==> config.mk <==
export PLATFORM = asap7
export DESIGN_NAME = id_ctrl_pipe
export DESIGN_NICKNAME = d
export VERILOG_FILES = /design/src/rtl/ctrl_pkg.sv /design/src/rtl/id_decode.sv /design/src/rtl/id_ctrl_pipe.sv
export SDC_FILE = /design/constraint.sdc
export NUM_CORES = 1
export LEC_CHECK = 0
export ABC_AREA = 1
export BUFFER_PORTS_ARGS = -buffer_cell BUFx4_ASAP7_75t_R
export CELL_PAD_IN_SITES_DETAIL_PLACEMENT = 1
export CELL_PAD_IN_SITES_GLOBAL_PLACEMENT = 1
export CORE_ASPECT_RATIO = 0.5
export CORE_MARGIN = 0.5
export CORE_UTILIZATION = 40
export CORNER = WC
export CTS_BUF_LIST = BUFx8_ASAP7_75t_R
export DETAILED_ROUTE_END_ITERATION = 12
export PLACE_DENSITY = 0.76
export SLEW_MARGIN = 20
export SYNTH_ARGS = -nofsm -noshare
export SYNTH_HDL_FRONTEND = slang
export SYNTH_SLANG_ARGS = --single-unit
==> constraint.sdc <==
# times in ps, capacitances in fF
create_clock -name Clk -period 610 [get_ports Clk]
set_input_delay 30.5 -clock Clk [delete_from_list [all_inputs] [get_ports Clk]]
set_output_delay 30.5 -clock Clk [all_outputs]
set_load 10 [all_outputs]
==> src/rtl/ctrl_pkg.sv <==
// rtl/ctrl_pkg.sv - shared encodings for the MIPS32 ID-stage controller
// ALU/compare op codes, opcode/funct/rt constants, FSM states and ex_ctrl bit positions.
package ctrl_pkg;

  typedef enum logic [3:0] {
    ALU_AND = 4'd0, ALU_OR, ALU_ADD, ALU_XOR, ALU_SLL,
    ALU_SRL, ALU_SUB, ALU_SLT, ALU_MUL, ALU_NOR
  } alu_op_e;

  typedef enum logic [2:0] {
    CMP_GTZ = 3'd0, CMP_LTZ, CMP_GEZ, CMP_LEZ, CMP_EQ, CMP_NEQ
  } cmp_op_e;

  typedef enum logic [1:0] {ST_RUN, ST_LD_STALL, ST_MUL_WAIT} state_e;

  localparam logic [5:0] OP_SPECIAL  = 6'h00;
  localparam logic [5:0] OP_REGIMM   = 6'h01;
  localparam logic [5:0] OP_J        = 6'h02;
  localparam logic [5:0] OP_JAL      = 6'h03;
  localparam logic [5:0] OP_BEQ      = 6'h04;
  localparam logic [5:0] OP_BNE      = 6'h05;
  localparam logic [5:0] OP_BLEZ     = 6'h06;
  localparam logic [5:0] OP_BGTZ     = 6'h07;
  localparam logic [5:0] OP_ADDI     = 6'h08;
  localparam logic [5:0] OP_SLTI     = 6'h0A;
  localparam logic [5:0] OP_ANDI     = 6'h0C;
  localparam logic [5:0] OP_ORI      = 6'h0D;
  localparam logic [5:0] OP_XORI     = 6'h0E;
  localparam logic [5:0] OP_SPECIAL2 = 6'h1C;
  localparam logic [5:0] OP_LB       = 6'h20;
  localparam logic [5:0] OP_LH       = 6'h21;
  localparam logic [5:0] OP_LW       = 6'h23;
  localparam logic [5:0] OP_SB       = 6'h28;
  localparam logic [5:0] OP_SH       = 6'h29;
  localparam logic [5:0] OP_SW       = 6'h2B;

  localparam logic [5:0] F_SLL = 6'h00;
  localparam logic [5:0] F_SRL = 6'h02;
  localparam logic [5:0] F_JR  = 6'h08;
  localparam logic [5:0] F_ADD = 6'h20;
  localparam logic [5:0] F_SUB = 6'h22;
  localparam logic [5:0] F_AND = 6'h24;
  localparam logic [5:0] F_OR  = 6'h25;
  localparam logic [5:0] F_XOR = 6'h26;
  localparam logic [5:0] F_NOR = 6'h27;
  localparam logic [5:0] F_SLT = 6'h2A;
  localparam logic [5:0] F_MUL = 6'h02;

  localparam logic [4:0] RT_BLTZ = 5'd0;
  localparam logic [4:0] RT_BGEZ = 5'd1;

  // ex_ctrl_o = {R, RegWrite, MemWrite, MemRead, Half, Byte, JAL}
  localparam int CTRL_W        = 7;
  localparam int CTRL_R        = 6;
  localparam int CTRL_REGWRITE = 5;
  localparam int CTRL_MEMWRITE = 4;
  localparam int CTRL_MEMREAD  = 3;
  localparam int CTRL_HALF     = 2;
  localparam int CTRL_BYTE     = 1;
  localparam int CTRL_JAL      = 0;

endpackage

==> src/rtl/id_decode.sv <==
// rtl/id_decode.sv - combinational MIPS32 subset decoder
// Unknown encodings decode to known=0 with every control output zero.
module id_decode
  import ctrl_pkg::*;
#(
  parameter int ALU_CTRL_W = 4,
  parameter int CMP_CTRL_W = 3
) (
  input  logic [5:0]            opcode,
  input  logic [4:0]            rt,
  input  logic [5:0]            funct,
  output logic                  known,
  output logic                  is_mul,
  output logic                  branch,
  output logic                  jump,
  output logic                  jr,
  output logic                  reads_rt,
  output logic [ALU_CTRL_W-1:0] alu_op,
  output logic [CMP_CTRL_W-1:0] cmp_op,
  output logic [CTRL_W-1:0]     ctrl
);

  alu_op_e alu;
  cmp_op_e cmp;
  logic    ok, mul, br, jmp, jreg, rd_rt, r, mw, mr, half, is_byte, jal, rw;

  always_comb begin
    ok = 1'b1; mul = 1'b0; br = 1'b0; jmp = 1'b0; jreg = 1'b0; rd_rt = 1'b0;
    r = 1'b0; mw = 1'b0; mr = 1'b0; half = 1'b0; is_byte = 1'b0; jal = 1'b0;
    alu = ALU_ADD; cmp = CMP_GTZ;
    case (opcode)
      OP_SPECIAL: begin
        r = 1'b1; rd_rt = 1'b1;
        case (funct)
          F_ADD: alu = ALU_ADD;
          F_SUB: alu = ALU_SUB;
          F_AND: alu = ALU_AND;
          F_OR:  alu = ALU_OR;
          F_XOR: alu = ALU_XOR;
          F_NOR: alu = ALU_NOR;
          F_SLT: alu = ALU_SLT;
          F_SLL: alu = ALU_SLL;
          F_SRL: alu = ALU_SRL;
          F_JR:  begin jmp = 1'b1; jreg = 1'b1; end
          default: ok = 1'b0;
        endcase
      end
      OP_SPECIAL2: begin
        r = 1'b1; rd_rt = 1'b1; mul = 1'b1; alu = ALU_MUL;
        ok = (funct == F_MUL);
      end
      OP_REGIMM: begin
        br = 1'b1; alu = ALU_SUB;
        cmp = (rt == RT_BGEZ) ? CMP_GEZ : CMP_LTZ;
        ok = (rt == RT_BLTZ) || (rt == RT_BGEZ);
      end
      OP_BEQ:  begin br = 1'b1; alu = ALU_SUB; cmp = CMP_EQ;  rd_rt = 1'b1; end
      OP_BNE:  begin br = 1'b1; alu = ALU_SUB; cmp = CMP_NEQ; rd_rt = 1'b1; end
      OP_BLEZ: begin br = 1'b1; alu = ALU_SUB; cmp = CMP_LEZ; end
      OP_BGTZ: begin br = 1'b1; alu = ALU_SUB; cmp = CMP_GTZ; end
      OP_J:    jmp = 1'b1;
      OP_JAL:  begin jmp = 1'b1; jal = 1'b1; end
      OP_ADDI: alu = ALU_ADD;
      OP_SLTI: alu = ALU_SLT;
      OP_ANDI: alu = ALU_AND;
      OP_ORI:  alu = ALU_OR;
      OP_XORI: alu = ALU_XOR;
      OP_LB:   begin mr = 1'b1; is_byte = 1'b1; end
      OP_LH:   begin mr = 1'b1; half = 1'b1; end
      OP_LW:   mr = 1'b1;
      OP_SB:   begin mw = 1'b1; is_byte = 1'b1; rd_rt = 1'b1; end
      OP_SH:   begin mw = 1'b1; half = 1'b1; rd_rt = 1'b1; end
      OP_SW:   begin mw = 1'b1; rd_rt = 1'b1; end
      default: ok = 1'b0;
    endcase
    rw = ~(mw | br | jmp) | jal;
  end

  assign known    = ok;
  assign is_mul   = ok & mul;
  assign branch   = ok & br;
  assign jump     = ok & jmp;
  assign jr       = ok & jreg;
  assign reads_rt = ok & rd_rt;
  assign alu_op   = ok ? ALU_CTRL_W'(alu) : '0;
  assign cmp_op   = (ok & br) ? CMP_CTRL_W'(cmp) : '0;
  assign ctrl     = ok ? {r, rw, mw, mr, half, is_byte, jal} : '0;

endmodule

==> src/rtl/id_ctrl_pipe.sv <==
// rtl/id_ctrl_pipe.sv - ID-stage controller: hazard FSM, MUL counter, ID/EX register
// Optional CTRL_ILLEGAL_TRAP_EN: sticky illegal_o that halts the pipeline via hold_o.
module id_ctrl_pipe
  import ctrl_pkg::*;
#(
  parameter int MUL_LATENCY = 4,
  parameter int ALU_CTRL_W  = 4,
  parameter int CMP_CTRL_W  = 3
) (
  input  logic                  Clk,
  input  logic                  Rst_n,
  input  logic [31:0]           instr_i,
  input  logic                  instr_valid_i,
  input  logic                  flush_i,
  output logic                  id_branch_o,
  output logic                  id_jump_o,
  output logic                  id_jr_o,
  output logic [CMP_CTRL_W-1:0] id_cmp_ctrl_o,
  output logic                  hold_o,
  output logic                  ex_valid_o,
  output logic [ALU_CTRL_W-1:0] ex_alu_ctrl_o,
  output logic [CTRL_W-1:0]     ex_ctrl_o,
  output logic [4:0]            ex_rt_o,
  output logic                  mul_busy_o,
  output logic                  illegal_o
);

  localparam logic [3:0] MUL_INIT = 4'(MUL_LATENCY - 1);

  state_e                state, state_nxt;
  logic [3:0]            mul_cnt, cnt_nxt;
  logic                  fsm_hold, issue, load_use, id_gate;
  logic                  dec_known, dec_is_mul, dec_branch, dec_jump, dec_jr, dec_reads_rt;
  logic [ALU_CTRL_W-1:0] dec_alu;
  logic [CMP_CTRL_W-1:0] dec_cmp;
  logic [CTRL_W-1:0]     dec_ctrl;
  logic [4:0]            rs, rt;
  logic                  unused_imm;

  assign rs         = instr_i[25:21];
  assign rt         = instr_i[20:16];
  assign unused_imm = ^instr_i[15:6];

  id_decode #(.ALU_CTRL_W(ALU_CTRL_W), .CMP_CTRL_W(CMP_CTRL_W)) u_decode (
    .opcode   (instr_i[31:26]),
    .rt       (rt),
    .funct    (instr_i[5:0]),
    .known    (dec_known),
    .is_mul   (dec_is_mul),
    .branch   (dec_branch),
    .jump     (dec_jump),
    .jr       (dec_jr),
    .reads_rt (dec_reads_rt),
    .alu_op   (dec_alu),
    .cmp_op   (dec_cmp),
    .ctrl     (dec_ctrl)
  );

  // A flushed ID instruction never consumes the load result, so it cannot stall.
  assign load_use = instr_valid_i & ~flush_i & ex_valid_o & ex_ctrl_o[CTRL_MEMREAD]
                  & (ex_rt_o != 5'd0)
                  & ((ex_rt_o == rs) | (dec_reads_rt & (ex_rt_o == rt)));

  always_comb begin
    state_nxt = state;
    cnt_nxt   = mul_cnt;
    fsm_hold  = 1'b0;
    unique case (state)
      ST_RUN: begin
        if (load_use) begin
          fsm_hold  = 1'b1;
          state_nxt = ST_LD_STALL;
        end
      end
      ST_LD_STALL: state_nxt = ST_RUN;
      ST_MUL_WAIT: begin
        fsm_hold = instr_valid_i;
        cnt_nxt  = mul_cnt - 4'd1;
        if (mul_cnt == 4'd1) state_nxt = ST_RUN;
      end
      default: state_nxt = ST_RUN;
    endcase
    hold_o = fsm_hold | illegal_o;
    issue  = instr_valid_i & ~flush_i & ~hold_o;
    if (issue & dec_is_mul) begin
      cnt_nxt   = MUL_INIT;
      state_nxt = (MUL_INIT != 4'd0) ? ST_MUL_WAIT : ST_RUN;
    end
  end

  always_ff @(posedge Clk or negedge Rst_n) begin
    if (!Rst_n) begin
      state         <= ST_RUN;
      mul_cnt       <= 4'd0;
      ex_valid_o    <= 1'b0;
      ex_alu_ctrl_o <= '0;
      ex_ctrl_o     <= '0;
      ex_rt_o       <= 5'd0;
    end else begin
      state         <= state_nxt;
      mul_cnt       <= cnt_nxt;
      ex_valid_o    <= issue & dec_known;
      ex_alu_ctrl_o <= (issue & dec_known) ? dec_alu : '0;
      ex_ctrl_o     <= (issue & dec_known) ? dec_ctrl : '0;
      ex_rt_o       <= (issue & dec_known) ? rt : 5'd0;
    end
  end

`ifdef CTRL_ILLEGAL_TRAP_EN
  logic illegal_q;
  always_ff @(posedge Clk or negedge Rst_n) begin
    if (!Rst_n)                   illegal_q <= 1'b0;
    else if (issue & ~dec_known)  illegal_q <= 1'b1;
  end
  assign illegal_o = illegal_q;
`else
  assign illegal_o = 1'b0;
`endif

  // Redirect decisions wait until the operands are stable (not held).
  assign id_gate       = instr_valid_i & ~hold_o;
  assign id_branch_o   = id_gate & dec_branch;
  assign id_jump_o     = id_gate & dec_jump;
  assign id_jr_o       = id_gate & dec_jr;
  assign id_cmp_ctrl_o = id_gate ? dec_cmp : '0;
  assign mul_busy_o    = (mul_cnt != 4'd0);

endmodule

==> asap7_excerpts/config.mk <==
# From asap7/config.mk (excerpt)
# A value set with ?= is a default, which the design's own settings replace.
export DONT_USE_CELLS          = *x1p*_ASAP7* *xp*_ASAP7*
export DONT_USE_CELLS          += SDF* ICG*
export IO_PLACER_H             ?= M4
export IO_PLACER_V             ?= M5
export PLACE_DENSITY ?= 0.60
export MIN_ROUTING_LAYER       ?= M2
export MIN_CLK_ROUTING_LAYER   ?= M4
export MAX_ROUTING_LAYER       ?= M7
==> asap7_excerpts/tech.lef <==
# From asap7/lef/asap7_tech_1x_201209.lef (excerpt)
LAYER M2
  TYPE ROUTING ;
  DIRECTION HORIZONTAL ;
  WIDTH 0.018 ;
  PITCH 0.045 0.036 ;
END M2
LAYER M3
  TYPE ROUTING ;
  DIRECTION VERTICAL ;
  PITCH 0.036 ;
  WIDTH 0.018 ;
END M3
LAYER M4
  TYPE ROUTING ;
  DIRECTION HORIZONTAL ;
  PITCH 0.048 ;
  WIDTH 0.024 ;
END M4
LAYER M5
  TYPE ROUTING ;
  DIRECTION VERTICAL ;
  PITCH 0.048 ;
  WIDTH 0.024 ;
END M5
LAYER M6
  TYPE ROUTING ;
  DIRECTION HORIZONTAL ;
  PITCH 0.064 ;
  WIDTH 0.032 ;
END M6
LAYER M7
  TYPE ROUTING ;
  DIRECTION VERTICAL ;
  PITCH 0.064 ;
  WIDTH 0.032 ;
  TYPE ROUTING ;
  DIRECTION VERTICAL ;
END M7
# From asap7/lef/asap7sc7p5t_28_R_1x_220121a.lef (excerpt)
SITE asap7sc7p5t
  CLASS CORE ;
  SIZE 0.054 BY 0.270 ;
END asap7sc7p5t
==> asap7_excerpts/setRC.tcl <==
# From asap7/setRC.tcl (excerpt)
# Resistance in kohm and capacitance in fF, per um of wire. Final timing uses extracted values instead.
set_layer_rc -layer M2 -resistance 4.62311E-02 -capacitance 1.84542E-01
set_layer_rc -layer M3 -resistance 3.63251E-02 -capacitance 1.53955E-01
set_layer_rc -layer M4 -resistance 2.03083E-02 -capacitance 1.89434E-01
set_layer_rc -layer M5 -resistance 1.93005E-02 -capacitance 1.71593E-01
set_layer_rc -layer M6 -resistance 1.18619E-02 -capacitance 1.76146E-01
set_layer_rc -layer M7 -resistance 1.25311E-02 -capacitance 1.47030E-01
set_wire_rc -signal -resistance 3.23151E-02 -capacitance 1.73323E-01
set_wire_rc -clock -resistance 5.13971E-02 -capacitance 1.44549E-01
==> asap7_excerpts/cells.lib <==
/* An excerpt, not the whole library; the values are those that the flow read. Cells: for some kinds
   of gate, the type with the most instances after synthesis (run 1). It also covers part of the
   worst setup path after layout (run 1). Delay tables are given for some arcs of that path, cut to
   the rows and columns near its slews and loads. Where several tables fit an arc's edges, the
   slowest sets its delay; tables that set no delay on this path are left out. All files have the
   units and conditions of the first. Everything else is left out. */
/* asap7/lib/NLDM/asap7sc7p5t_AO_RVT_SS_nldm_211120.lib.gz */
library (asap7sc7p5t_AO_RVT_SS_nldm_211120) {
  delay_model : table_lookup;
  capacitive_load_unit (1,ff);
  leakage_power_unit : "1pW";
  time_unit : "1ps";
  voltage_unit : "1V";
  nom_temperature : 100;
  nom_voltage : 0.63;
  operating_conditions (PVT_0P63V_100C) {
    process : 1;
    temperature : 100;
    voltage : 0.63;
  }
  lu_table_template (delay_template_7x7_x1) {
    variable_1 : input_net_transition;
    variable_2 : total_output_net_capacitance;
  }
  cell (AOI21x1_ASAP7_75t_R) {
    area : 0.11664;
    pin (Y) {
      direction : output;
      function : "(!A1 * !B) + (!A2 * !B)";
      timing () {
        related_pin : "A2";
        timing_sense : negative_unate;
        timing_type : combinational;
        cell_rise (delay_template_7x7_x1) {
          index_1 ("20, 40");
          index_2 ("0.36, 0.72, 1.44, 2.88");
          values ( \
            "16.424, 18.8221, 23.4439, 32.6812", \
            "19.9613, 22.8421, 28.1972, 37.7186" \
          );
        }
      }
    }
    pin (A1) {
      direction : input;
      capacitance : 1.02945;
    }
    pin (A2) {
      direction : input;
      capacitance : 0.885352;
    }
    pin (B) {
      direction : input;
      capacitance : 1.06635;
    }
  }
}
/* asap7/lib/NLDM/asap7sc7p5t_INVBUF_RVT_SS_nldm_220122.lib.gz */
library (asap7sc7p5t_INVBUF_RVT_SS_nldm_211120) {
  cell (INVx1_ASAP7_75t_R) {
    area : 0.04374;
    leakage_power () {
      value : 707.158;
    }
    pin (Y) {
      direction : output;
      function : "!A";
    }
    pin (A) {
      direction : input;
      capacitance : 0.578766;
    }
  }
}
/* asap7/lib/NLDM/asap7sc7p5t_OA_RVT_SS_nldm_211120.lib.gz */
library (asap7sc7p5t_OA_RVT_SS_nldm_211120) {
  lu_table_template (delay_template_7x7_x1) {
    variable_1 : input_net_transition;
    variable_2 : total_output_net_capacitance;
  }
  cell (OA21x2_ASAP7_75t_R) {
    area : 0.10206;
    pin (Y) {
      direction : output;
      function : "(A1 * B) + (A2 * B)";
      timing () {
        related_pin : "B";
        timing_sense : positive_unate;
        timing_type : combinational;
        when : "(A1 * !A2)";
        cell_rise (delay_template_7x7_x1) {
          index_1 ("20, 40");
          index_2 ("1.44, 2.88");
          values ( \
            "35.238, 41.0318", \
            "40.1875, 45.9779" \
          );
        }
      }
    }
    pin (A1) {
      direction : input;
      capacitance : 0.513005;
    }
    pin (A2) {
      direction : input;
      capacitance : 0.542924;
    }
    pin (B) {
      direction : input;
      capacitance : 0.531608;
    }
  }
}
/* asap7/lib/NLDM/asap7sc7p5t_SEQ_RVT_SS_nldm_220123.lib */
library (asap7sc7p5t_SEQ_RVT_SS_nldm_220123) {
  cell (DFFASRHQNx1_ASAP7_75t_R) {
    area : 0.37908;
    leakage_power () {
      value : 4004.39;
    }
    pin (QN) {
      direction : output;
      function : "IQN";
    }
    pin (CLK) {
      direction : input;
      capacitance : 0.433982;
    }
    pin (D) {
      direction : input;
      capacitance : 0.527811;
    }
    pin (RESETN) {
      direction : input;
      capacitance : 0.704025;
    }
    pin (SETN) {
      direction : input;
      capacitance : 1.02641;
    }
    ff (IQN,IQNN) {
      clear : "!SETN";
      clocked_on : "CLK";
      next_state : "!D";
      preset : "!RESETN";
    }
  }
}
/* asap7/lib/NLDM/asap7sc7p5t_SIMPLE_RVT_SS_nldm_211120.lib.gz */
library (asap7sc7p5t_SIMPLE_RVT_SS_nldm_211120) {
  lu_table_template (delay_template_7x7_x1) {
    variable_1 : input_net_transition;
    variable_2 : total_output_net_capacitance;
  }
  cell (NAND2x1_ASAP7_75t_R) {
    area : 0.08748;
    leakage_power () {
      value : 1019.9;
    }
    pin (Y) {
      direction : output;
      function : "(!A) + (!B)";
    }
    pin (A) {
      direction : input;
      capacitance : 0.924899;
    }
    pin (B) {
      direction : input;
      capacitance : 0.924444;
    }
  }
  cell (NOR2x1_ASAP7_75t_R) {
    area : 0.08748;
    leakage_power () {
      value : 1352.53;
    }
    pin (Y) {
      direction : output;
      function : "(!A * !B)";
      timing () {
        related_pin : "B";
        timing_sense : negative_unate;
        timing_type : combinational;
        cell_fall (delay_template_7x7_x1) {
          index_1 ("20, 40, 80");
          index_2 ("0.72, 1.44");
          values ( \
            "15.4593, 19.281", \
            "20.5977, 25.8017", \
            "27.8939, 35.2207" \
          );
        }
      }
    }
    pin (A) {
      direction : input;
      capacitance : 0.940205;
    }
    pin (B) {
      direction : input;
      capacitance : 0.955654;
    }
  }
  cell (XNOR2x2_ASAP7_75t_R) {
    area : 0.16038;
    pin (Y) {
      direction : output;
      function : "(A * B) + (!A * !B)";
      timing () {
        related_pin : "B";
        timing_sense : negative_unate;
        timing_type : combinational;
        when : "!A";
        cell_fall (delay_template_7x7_x1) {
          index_1 ("20, 40, 80");
          index_2 ("1.44, 2.88");
          values ( \
            "55.9515, 61.5495", \
            "61.3654, 66.9726", \
            "69.093, 74.6678" \
          );
        }
      }
    }
    pin (A) {
      direction : input;
      capacitance : 0.902191;
    }
    pin (B) {
      direction : input;
      capacitance : 0.858791;
    }
  }
}
# Word level (Yosys, flattened, before mapping)
# Cells that the tools add are included.
[totals]
regBits = 23
in_bits = 36
elab_cells = 119
[op_classes]
addsub = 1
n_eq_ne = 35
muxes = 33
bitwise = 25
reduce_logical = 19
[op_table]
columns = ["operator", "count"]
rows = [
  ["6-bit equality test, second input constant", 13],
  ["6-bit by 4-bit equality test with 1-bit output, second input constant", 6],
  ["4-bit one-hot mux with 8 select lines", 1],
  ["4-bit one-hot mux with 7 select lines", 1],
  ["6-bit by 3-bit equality test with 1-bit output, second input constant", 4],
  ["1-bit bitwise AND", 18],
  ["6-bit by 2-bit equality test with 1-bit output, second input constant", 3],
  ["17-bit OR reduction", 1],
  ["4-bit two-way mux", 4],
  ["7-bit two-way mux", 2],
  ["1-bit two-way mux", 13],
  ["6-bit logical NOT", 2],
  ["3-bit one-hot mux with 4 select lines", 1],
  ["5-bit equality test", 2],
  ["10-bit OR reduction", 1],
  ["2-bit two-way mux", 4],
  ["2-bit OR reduction", 4],
  ["7-bit OR reduction", 1],
  ["6-bit by 1-bit equality test with 1-bit output, second input constant", 1],
  ["6-bit by 5-bit equality test with 1-bit output, second input constant", 1],
  ["3-bit two-way mux", 2],
  ["3-bit != test, second input constant", 2],
  ["3-bit OR reduction", 2],
  ["5-bit by 1-bit equality test with 1-bit output, second input constant", 1],
  ["other kinds (17)", 23],
]

# Longest topological paths before layout
# Gate-level depths: netlist (run 1).
[depth]
ltp_word = 15
ltp_mapped = 14

# Hierarchy
# A second synthesis (run 1) with hierarchy kept.
[unflattened]
hier_cells = 277
area_unflattened_um2 = 33.140
[modules_own_cells]
columns = ["mod", "instances", "cells_per_inst", "area_each_um2", "seq_area_each_um2"]
rows = [
  ["id_ctrl_pipe", 1, 146, 20.077, 8.719],
  ["id_decode", 1, 131, 13.064, 0.000],
]

# Worst setup path before layout (run 1)
# OpenSTA, ideal clock, no wires.
[synth_path]
path_type = "flip-flop to output port"
from = "register ex_rt_o[4]"
to = "output port id_cmp_ctrl_o[1]"
arrival_ps = 507.4
required_time_ps = 579.5
slack_ps = 72.1
stages_incl_launch_ff = 8
path_buffers = 0
cell_sequence = "DFFASRHQNx1 > INVx1 > OR5x1 > AND2x2 > INVx1 > AOI21x1 > AOI21x1 > AND3x1"
[synth_via]
elab_chain_cells = 9
elab_cells_between_ends = 12
classes_between = "2 x eq/ne; 3 x mux; 6 x bitwise; 1 x reduce/logical"
[synth_lines]
columns = ["element", "line_no", "text"]
rows = [
  ["from (decl)", "id_ctrl_pipe.sv:23", "output logic [4:0] ex_rt_o,"],
  ["from (signal assigned)", "id_ctrl_pipe.sv:105", "ex_rt_o <= (issue & dec_known) ? rt : 5'd0;"],
  ["5-bit equality test", "id_ctrl_pipe.sv:62", "& ((ex_rt_o == rs) | (dec_reads_rt & (ex_rt_o == rt)));"],
  ["1-bit bitwise AND", "id_ctrl_pipe.sv:62", ""],
  ["1-bit OR", "id_ctrl_pipe.sv:62", ""],
  ["1-bit bitwise AND *", "id_ctrl_pipe.sv:62", ""],
  ["1-bit two-way mux *", "id_ctrl_pipe.sv:70", "if (load_use) begin"],
  ["1-bit one-hot mux with 2 select lines *", "id_ctrl_pipe.sv:68", "unique case (state)"],
  ["1-bit NOT *", "id_ctrl_pipe.sv:121", "assign id_gate = instr_valid_i & ~hold_o;"],
  ["1-bit bitwise AND *", "id_ctrl_pipe.sv:121", ""],
  ["3-bit two-way mux *", "id_ctrl_pipe.sv:125", "assign id_cmp_ctrl_o = id_gate ? dec_cmp : '0;"],
  ["to (decl)", "id_ctrl_pipe.sv:18", "output logic [CMP_CTRL_W-1:0] id_cmp_ctrl_o,"],
]
# Every way passes the cells marked *; elsewhere a longest branch is shown, timed or not.

# Final worst setup path (run 1)
[layout_path]
from = "register ex_rt_o[1]"
to = "output port id_cmp_ctrl_o[0]"
# Same word-level chain as after synthesis.

# Use of the excerpt's cells after synthesis (run 1)
[synth_cells_by_type]
columns = ["cell", "count", "area_um2"]
rows = [
  ["INVx1", 58, 2.537],
  ["NOR2x1", 40, 3.499],
  ["NAND2x1", 30, 2.624],
  ["DFFASRHQNx1", 23, 8.719],
  ["AOI21x1", 9, 1.050],
  ["XNOR2x2", 7, 1.123],
  ["OA21x2", 4, 0.408],
  ["types not in the excerpt (27)", 107, 12.787],
  ["all cells", 278, 32.747],
]

# Slew, load and delay along the final worst setup path (run 1)
# With extracted wires. A load is pins plus wire; the timer also models wire resistance, so a delay can differ from the table's value at that load.
[layout_launch]
path_type = "flip-flop to output port"
launch_clk_at_ps = 63.4
[layout_arcs]
columns = ["cell", "arc", "edges", "wire_delay_in_ps", "in_slew_ps", "output_load_fF", "cell_delay_ps"]
rows = [
  ["DFFASRHQNx1", "CLK -> QN", "rise -> rise", 0.0, 23.7, 3.02, 104.9],
  ["XNOR2x2", "B -> Y", "rise -> fall", 0.2, 64.8, 1.02, 64.5],
  ["NOR2x1", "A -> Y", "fall -> rise", 0.1, 17.0, 0.67, 17.2],
  ["AND3x1", "B -> Y", "rise -> rise", 0.1, 17.9, 1.39, 42.2],
  ["OA21x2", "B -> Y", "rise -> rise", 0.3, 29.3, 2.00, 39.7],
  ["OAI21x1", "B -> Y", "rise -> fall", 0.2, 23.3, 1.30, 19.8],
  ["AOI21x1", "A2 -> Y", "fall -> rise", 0.2, 21.9, 0.95, 20.7],
  ["AOI21x1", "A2 -> Y", "rise -> fall", 0.0, 25.6, 8.92, 51.9],
  ["NAND3x1", "A -> Y", "fall -> rise", 0.6, 94.1, 1.76, 47.6],
  ["NOR2x1", "B -> Y", "rise -> fall", 0.1, 53.1, 0.71, 22.9],
  ["BUFx4", "A -> Y", "fall -> fall", 0.1, 21.2, 10.09, 57.2],
]
[layout_path_end]
arrival_ps = 554.7
required_time_ps = 579.5
slack_ps = 24.8

==> metrics.cfg, run 1 <==
[outcome]
outcome=finished, violations left
violations=negative hold slack

[die]
initial_utilization_pct=41.38
ios=62
die_area_sq_um=102.1
rows=23
die_w_microns=13.80
die-height_microns=7.398
core_sq_um=79.14

[route]
totalWireLength_microns=632
dr.pass1.iters=4
route.detailed.drc=0
ant_nets=0
drtIter0Drc=30
vias=2313
vias_per_cell=5.856
post_drt_wl_per_cell_microns=1.600

[power]
p_int_uw=64.76
leakagePower_uw=0.4711
clock_power_share_pct=22.2
p_sw_share_pct=40.78
pwr-share-seq_pct=29.9
vdd_drop_max_uv=1195
switchingPower_uw=44.91
combPwrFrac_pct=47.9
p_per_area_mw_per_mm2=2759

[synthesis]
ys_ff_latch=23
syn-cell-area_sq_um=32.75
syn_avg_cell_area_sq_um=0.1178
synthTopCellsByArea=DFFASRHQNx1 (27%), NOR2x1 (11%), NAND2x1 (8.0%)
yosysTopAreaCell=DFFASRHQNx1
synth_ff_type=DFFASRHQNx1
yosys_warnings=1
synth_top_area_share_pct=26.63
ys_async_sr_fraction_pct=100.0
yosysSeqAreaShare_pct=26.63
synth_cell_types=34
syn_inst=278

[critical_path]
criticalPathCategory=flip-flop to primary output
cp-end-kind=primary output
crit_fanout=8
r2r-start=ex_rt_o[1]
cp_top_family=compound AO/OA/AOI/OAI gates
cp.buffers_inverters=1
required_ps=580
cpPeakStageDelay_ps=105
worst_path_max_delay_cell=DFFASRHQNx1
r2r_end=ex_alu_ctrl_o[1]
crit_chain=XNOR2x2 > NOR2x1 > AND3x1 > OA21x2 > OAI21x1 > AOI21x1 > AOI21x1 > NAND3x1 > NOR2x1 > BUFx4
r2r_slack_ps=81
reg2reg_depth=9
cp.depth=10
critPathArrivalTime_ps=555
crit_path_start_kind=flip-flop

[global_routing]
grt_busiest_layer=M2
gr-usage-all-layers_pct=8.226
grt_max_degree=24
m4_usage_pct=1.272
overflow=0
grt_pass1_wl_mm=1.072
grtUsagem2_pct=19.61
first_global_vias=2320
m3_usage_pct=16.79

[sta]
setup_viol=0
whs_ps=-0.2283
min_period_over_period_pct=95.94
finalSetupTns_ps=0
slew_viol_final=0
slew_headroom_pct=45.53
worstMarginPinSlew_ps=174.3
skew_ps=2.654
rsz0062_at_grt=no
finalHoldViolCount=1
fin_crit_ps=585.2
max_freq_mhz=1709

[clock_tree]
cts_repair_resize_count=0
htree_num_levels=1
cts.hold.buffers_added=1
cts_tree=done
clock-sinks=23
clock_latency_ps=64
clockBufferDepth=2
cts.clk_slew.worst_paths_ps=24
postCtsSetupBuffers=0
root_buffer=BUFx8
cts_buffers=3

[cells_and_area]
area_growth_syn_to_layout_pct=21.90
diodes=0
nets=386
fillCellCount=599
fin_area_sq_um=39.92
drive_above_1_share_pct=32.09

[job]
cap_violations=0

[place]
io_buffers=50
dpl_cell_area_sq_um=39.26
place.gp.congestion=0.5188
hpwl_microns=553

[min_path]
hp-class=input port to async pin

[per-layer routing]
metal | wire, microns | part of all wire [%]
M7 | 0 | 0
M6 | 0 | 0
M5 | 19 | 3.0
M4 | 43 | 6.8
M3 | 301 | 48
M2 | 267 | 42
[cell usage after synthesis, types with 4 or more instances]
cell / n
INVx1: 58
NOR2x1: 40
NAND2x1: 30
DFFASRHQNx1: 23
AND2x2: 14
AND3x1: 14
NOR2x2: 12
NAND3x1: 10
OAI21x1: 10
AOI21x1: 9
XNOR2x2: 7
XOR2x2: 7
OR3x1: 5
NOR3x1: 4
OA21x2: 4
[kinds of logic (layout without fill, tap and decap cells)]
family                 count (synthesis)  count (layout)  synth area share, %
XOR/XNOR                              14              14                6.857
flip-flops                            23              23                26.63
buffers and inverters                 71             120                11.93
AO/OA/AOI/OAI                         31              31                10.95
other                                  2              24               0.2671
AND/OR/NAND/NOR                      137             137                43.37
[how the worst max path moves through the flow]
stage | to | start | slack [ps]
finish | id_cmp_ctrl_o[0] | ex_rt_o[1] | 25
global route | id_cmp_ctrl_o[0] | ex_rt_o[1] | 7
CTS | id_cmp_ctrl_o[0] | ex_rt_o[1] | 23
detailed placement | ex_ctrl_o[5] | instr_i[30] | 27
global placement | ex_ctrl_o[5] | instr_i[30] | 37
floorplan | id_cmp_ctrl_o[1] | ex_rt_o[4] | 72
[layout by cell type, fill, tap and decap left out, drive strengths merged]
master,Yosys,final
INV,64,65
BUF,7,55
NOR2,52,52
NAND2,33,33
DFFASRHQN,23,23
TIEHI,1,23
AND2,15,15
AND3,14,14
NAND3,11,11
OAI21,10,10
AOI21,9,9
XNOR2,7,7
XOR2,7,7
OR3,5,5
OA21,4,4
NOR3,4,4
AO21,3,3
AND4,2,2
AO32,2,2
OR5,1,1
AOI22,1,1
AOI221,1,1
OA211,1,1
TIELO,1,1
[final cells by class]
cell class | instances | area, sq um | share of cell area (%)
Clock inverter | 1 | 0.05832 | 0.1461
Sequential cell | 23 | 8.719 | 21.84
Tap cell | 46 | 1.341 | 3.360
Timing Repair Buffer | 52 | 5.249 | 13.15
Inverter | 64 | 2.945 | 7.378
Multi-Input combinational cell | 182 | 20.03 | 50.18
Tie cell | 24 | 1.050 | 2.630
Clock buffer | 3 | 0.5249 | 1.315
[per-stage QoR]
| step | hold WS [ps] | instances | setup WS, ps | utilization [%] | total power (uW) |
|---|---|---|---|---|---|
| floorplan | 2.252 | 300 | 72.13 | - | 76.27 |
| global placement | 51.91 | 390 | 37.05 | 49.61 | 85.59 |
| detailed placement | 53.82 | 390 | 26.92 | 49.61 | 86.61 |
| CTS | 0.1732 | 395 | 22.94 | 50.44 | 111.1 |
| global route | 0.8176 | 395 | 7.108 | 50.44 | 114.9 |
| finish | -0.2283 | 395 | 24.79 | 50.44 | 110.1 |
[registers in the layout, indices dropped and copies added, names as in the netlist]
register	cells
ex_ctrl_o	7
ex_rt_o	5
ex_alu_ctrl_o	4
mul_cnt	4
state	2
ex_valid_o	1
[worst register-to-register path: stages, from the launching register on]
cell and delay [ps]:
DFFASRHQNx1 105, XNOR2x2 65, NOR2x1 17, AND3x1 42, OA21x2 40, OAI21x1 20, AOI21x1 21, AOI21x1 52
NAND2x2 110, NOR2x1 48
[power by group through the flow]
stage | Clock, uW | Sequential (uW) | Combinational (uW)
after CTS | 24.8 | 33.1 | 53.2
after detailed placement | 0 | 33.7 | 52.9
after global routing | 25.8 | 33.4 | 55.7
after floorplan | 0 | 33.1 | 43.2
final | 24.4 | 33.0 | 52.7
after global placement | 0 | 33.4 | 52.2
Note: power is estimated with default switching activity, not from simulation.
==> run 2: changes to the inputs <==
--- a/config.mk
+++ b/config.mk
@@ -5,7 +5,6 @@
 export SDC_FILE = /design/constraint.sdc
 export NUM_CORES = 1
 export LEC_CHECK = 0
-export ABC_AREA = 1
 export BUFFER_PORTS_ARGS = -buffer_cell BUFx4_ASAP7_75t_R
 export CELL_PAD_IN_SITES_DETAIL_PLACEMENT = 1
 export CELL_PAD_IN_SITES_GLOBAL_PLACEMENT = 1
@@ -15,8 +14,9 @@
 export CORNER = WC
 export CTS_BUF_LIST = BUFx8_ASAP7_75t_R
 export DETAILED_ROUTE_END_ITERATION = 12
-export PLACE_DENSITY = 0.76
+export PLACE_DENSITY = 0.78
 export SLEW_MARGIN = 20
 export SYNTH_ARGS = -nofsm -noshare
 export SYNTH_HDL_FRONTEND = slang
 export SYNTH_SLANG_ARGS = --single-unit
+export TNS_END_PERCENT = 50
==> metrics.cfg, run 2 <==
[route]
totalWireLength_microns=561  ; was 632 microns
route.detailed.drc=0  ; unchanged
ant_nets=0  ; unchanged
vias_per_cell=6.462  ; was 5.856
post_drt_wl_per_cell_microns=1.726  ; was 1.600 microns
drtIter0Drc=50  ; was 30
wl_m3_microns=274  ; was 301 microns
vias=2100  ; was 2313
wl_m2_microns=236  ; was 267 microns
dr.pass1.iters=3  ; was 4
dr_wl_m4_microns=31  ; was 43 microns

[clock_tree]
postCtsSetupBuffers=0  ; unchanged
root_buffer=BUFx8  ; unchanged
cts_tree=done  ; unchanged
cts.hold.buffers_added=1  ; unchanged
cts_buffers=3  ; unchanged
clockBufferDepth=2  ; unchanged
cts.clk_slew.worst_paths_ps=24  ; about the same
clock_latency_ps=64  ; about the same
clock-sinks=23  ; unchanged
htree_num_levels=1  ; unchanged
cts_repair_resize_count=0  ; unchanged

[critical_path]
required_ps=580  ; about the same
crit_path_start_kind=flip-flop  ; unchanged
cp.depth=7  ; was 10
cpPeakStageDelay_ps=108  ; was 105 ps
cp-end-kind=primary output  ; unchanged
cp.buffers_inverters=1  ; unchanged
worst_path_max_delay_cell=DFFASRHQNx1  ; unchanged
critPathArrivalTime_ps=558  ; was 555 ps
crit_chain=XNOR2x2 > OR5x1 > AO21x1 > AO31x2 > AO21x2 > OA211x2 > BUFx4  ; was XNOR2x2 > NOR2x1 > AND3x1 > OA21x2 > OAI21x1 > AOI21x1 > AOI21x1 > NAND3x1 > NOR2x1 > BUFx4
criticalPathCategory=flip-flop to primary output  ; unchanged
reg2reg_depth=6  ; was 9
crit_fanout=8  ; unchanged
cp_top_family=compound AO/OA/AOI/OAI gates  ; unchanged

[synthesis]
synthAdderAreaFrac_pct=0  ; unchanged
synthTopCellsByArea=DFFASRHQNx1 (32%), XNOR2x2 (7.2%), AND2x2 (6.5%)  ; was DFFASRHQNx1 (27%), NOR2x1 (11%), NAND2x1 (8.0%)
synth-simple-area-share_pct=31.27  ; was 43.37%
synth_top_area_share_pct=32.46  ; was 26.63%
yosys-top-cells-count=INVx1 (37), DFFASRHQNx1 (23), AND2x2 (20), AO21x1 (16), XNOR2x2 (12)  ; was INVx1 (58), NOR2x1 (40), NAND2x1 (30), DFFASRHQNx1 (23)
yosysTopAreaCell=DFFASRHQNx1  ; unchanged
yosysSeqAreaShare_pct=32.46  ; was 26.63%
ys_ff_latch=23  ; unchanged
yosysMostFrequentCell=INVx1  ; unchanged
synth_compound_area_share_pct=16.99  ; was 10.95%
synth-xor-area-share_pct=8.360  ; was 6.857%
synth_comb_area_leader=simple AND/OR/NAND/NOR gates  ; unchanged
yosys_warnings=1  ; unchanged
syn-cell-area_sq_um=26.86  ; was 32.75 sq um
synth_cell_types=33  ; was 34
syn_inst=218  ; was 278
ys_async_sr_fraction_pct=100.0  ; unchanged
synth_ff_type=DFFASRHQNx1  ; unchanged
syn_avg_cell_area_sq_um=0.1232  ; was 0.1178 sq um

[cells_and_area]
fin_area_sq_um=33.71  ; was 39.92 sq um
largest-register=ex_ctrl_o  ; unchanged
area_growth_syn_to_layout_pct=25.52  ; was 21.90%
diodes=0  ; unchanged
final_cell_mix=BUFx4 (50), INVx1 (37), DFFASRHQNx1 (23), TIEHIx1 (23), AND2x2 (20)  ; was INVx1 (58), BUFx4 (50), NOR2x1 (40), NAND2x1 (30)
reg_top3=ex_ctrl_o: 7 flops, ex_rt_o: 5 flops  ; unchanged
nets=320  ; was 386
largest_reg_flops=7  ; unchanged
layout_commonest_cell=BUFx4  ; was INVx1
utilization_pct=51.69  ; was 50.44%
drive_above_1_share_pct=41.34  ; was 32.09%

[sta]
min_period_over_period_pct=96.41  ; was 95.94%
finalHoldViolCount=0  ; was 1
setup_viol=0  ; unchanged
worstMarginPinSlew_ps=127.9  ; was 174.3 ps
max_freq_mhz=1700  ; was 1709 MHz
fin_crit_ps=588.1  ; was 585.2 ps
slew_viol_final=0  ; unchanged
slew_headroom_pct=60.05  ; was 45.53%
skew_ps=2.311  ; was 2.654 ps
rsz0062_at_grt=no  ; unchanged
whs_ps=9.981  ; was -0.2283 ps
finalSetupTns_ps=0  ; unchanged

[global_routing]
overflow=0  ; unchanged
grt_max_degree=24  ; unchanged
gr-usage-all-layers_pct=8.609  ; was 8.226%
first_global_vias=2039  ; was 2320
grt_pass1_wl_microns=930  ; was 1.072 mm

[min_path]
hp-class=input port to flip-flop  ; was input port to async pin
holdPathStages=2

[outcome]
outcome=completed  ; was finished, violations left

[die]
ios=62  ; unchanged
rows=21  ; was 23
die_area_sq_um=85.52  ; was 102.1 sq um
initial_utilization_pct=41.18  ; was 41.38%
core_sq_um=65.22  ; was 79.14 sq um
die_w_microns=12.59  ; was 13.80 microns
die-height_microns=6.794  ; was 7.398 microns

[power]
finalPower_uw=84.92  ; was 110.1 uW
vdd_drop_max_uv=1053  ; was 1195 uV
leakagePower_uw=0.4213  ; was 0.4711 uW
p_per_area_mw_per_mm2=2519  ; was 2759 mW/mm^2

[place]
hpwl_microns=467.2  ; was 553 microns
dpl_cell_area_sq_um=32.98  ; was 39.26 sq um
io_buffers=50  ; unchanged
place.gp.congestion=0.5371  ; was 0.5188

[job]
cap_violations=0  ; unchanged

[run 2: per-layer routing]
metal  vias to the layer above  share of wire, %  global-route usage [%]
M7                           -                 0                       0
M2                        1139                42                   19.25
M4                          30               5.5                   1.973
M5                           0               3.4                   2.508
M1                         831                 -                       -
M3                         100                49                   18.24
M6                           0                 0                       0
[run 2: metrics by stage]
| step | instances | setup WS, ps |
|---|---|---|
| 2_1_floorplan | 240 | 120.6 |
| 3_3_place_gp | 319 | 95.17 |
| 3_5_place_dp | 319 | 93.42 |
| 4_1_cts | 324 | 18.78 |
| 5_1_grt | 325 | 6.312 |
| 6_report | 325 | 21.89 |
[run 2: cell type report]
class                           count  area, sq um
Inverter                           38        1.677
Clock inverter                      1      0.05832
Tap cell                           42        1.225
Multi-Input combinational cell    142        15.21
Fill cell                         474        31.51
Tie cell                           24        1.050
Clock buffer                        3       0.5249
Timing Repair Buffer               52        5.249
Sequential cell                    23        8.719
[run 2: worst reg2reg max path, stage delays in order, from the launching register on]
cell and delay [ps]:
DFFASRHQNx1 108, XNOR2x2 64, OR5x1 76, AO21x1 44, AO21x1 36, AND5x2 81
AO32x1 68
[run 2: cells by family after synthesis]
| group | after synthesis |
|---|---|
| simple gates | 86 |
| xor+xnor | 14 |
| compound gates | 42 |
| other cells | 2 |
| buf+inv | 51 |
| flops | 23 |
[run 2: path summary, 6_finish.rpt]
path	startpoint	endpoint	slack, ps
max	ex_rt_o[2]	id_jump_o	22
min	instr_i[19]	ex_rt_o[3]	10
max reg2reg	ex_rt_o[2]	state[1]	129
min reg2reg	state[0]	state[1]	122
max in group asynchronous	Rst_n	ex_alu_ctrl_o[2]	561
min in group asynchronous	Rst_n	ex_rt_o[1]	23
[run 2: where the power goes]
| part | internal, uW | switching, uW |
|---|---|---|
| clock | 13.5 | 10.7 |
| sequential | 26.8 | 3.58 |
| combinational | 15.2 | 14.8 |
| total | 55.4 | 29.1 |
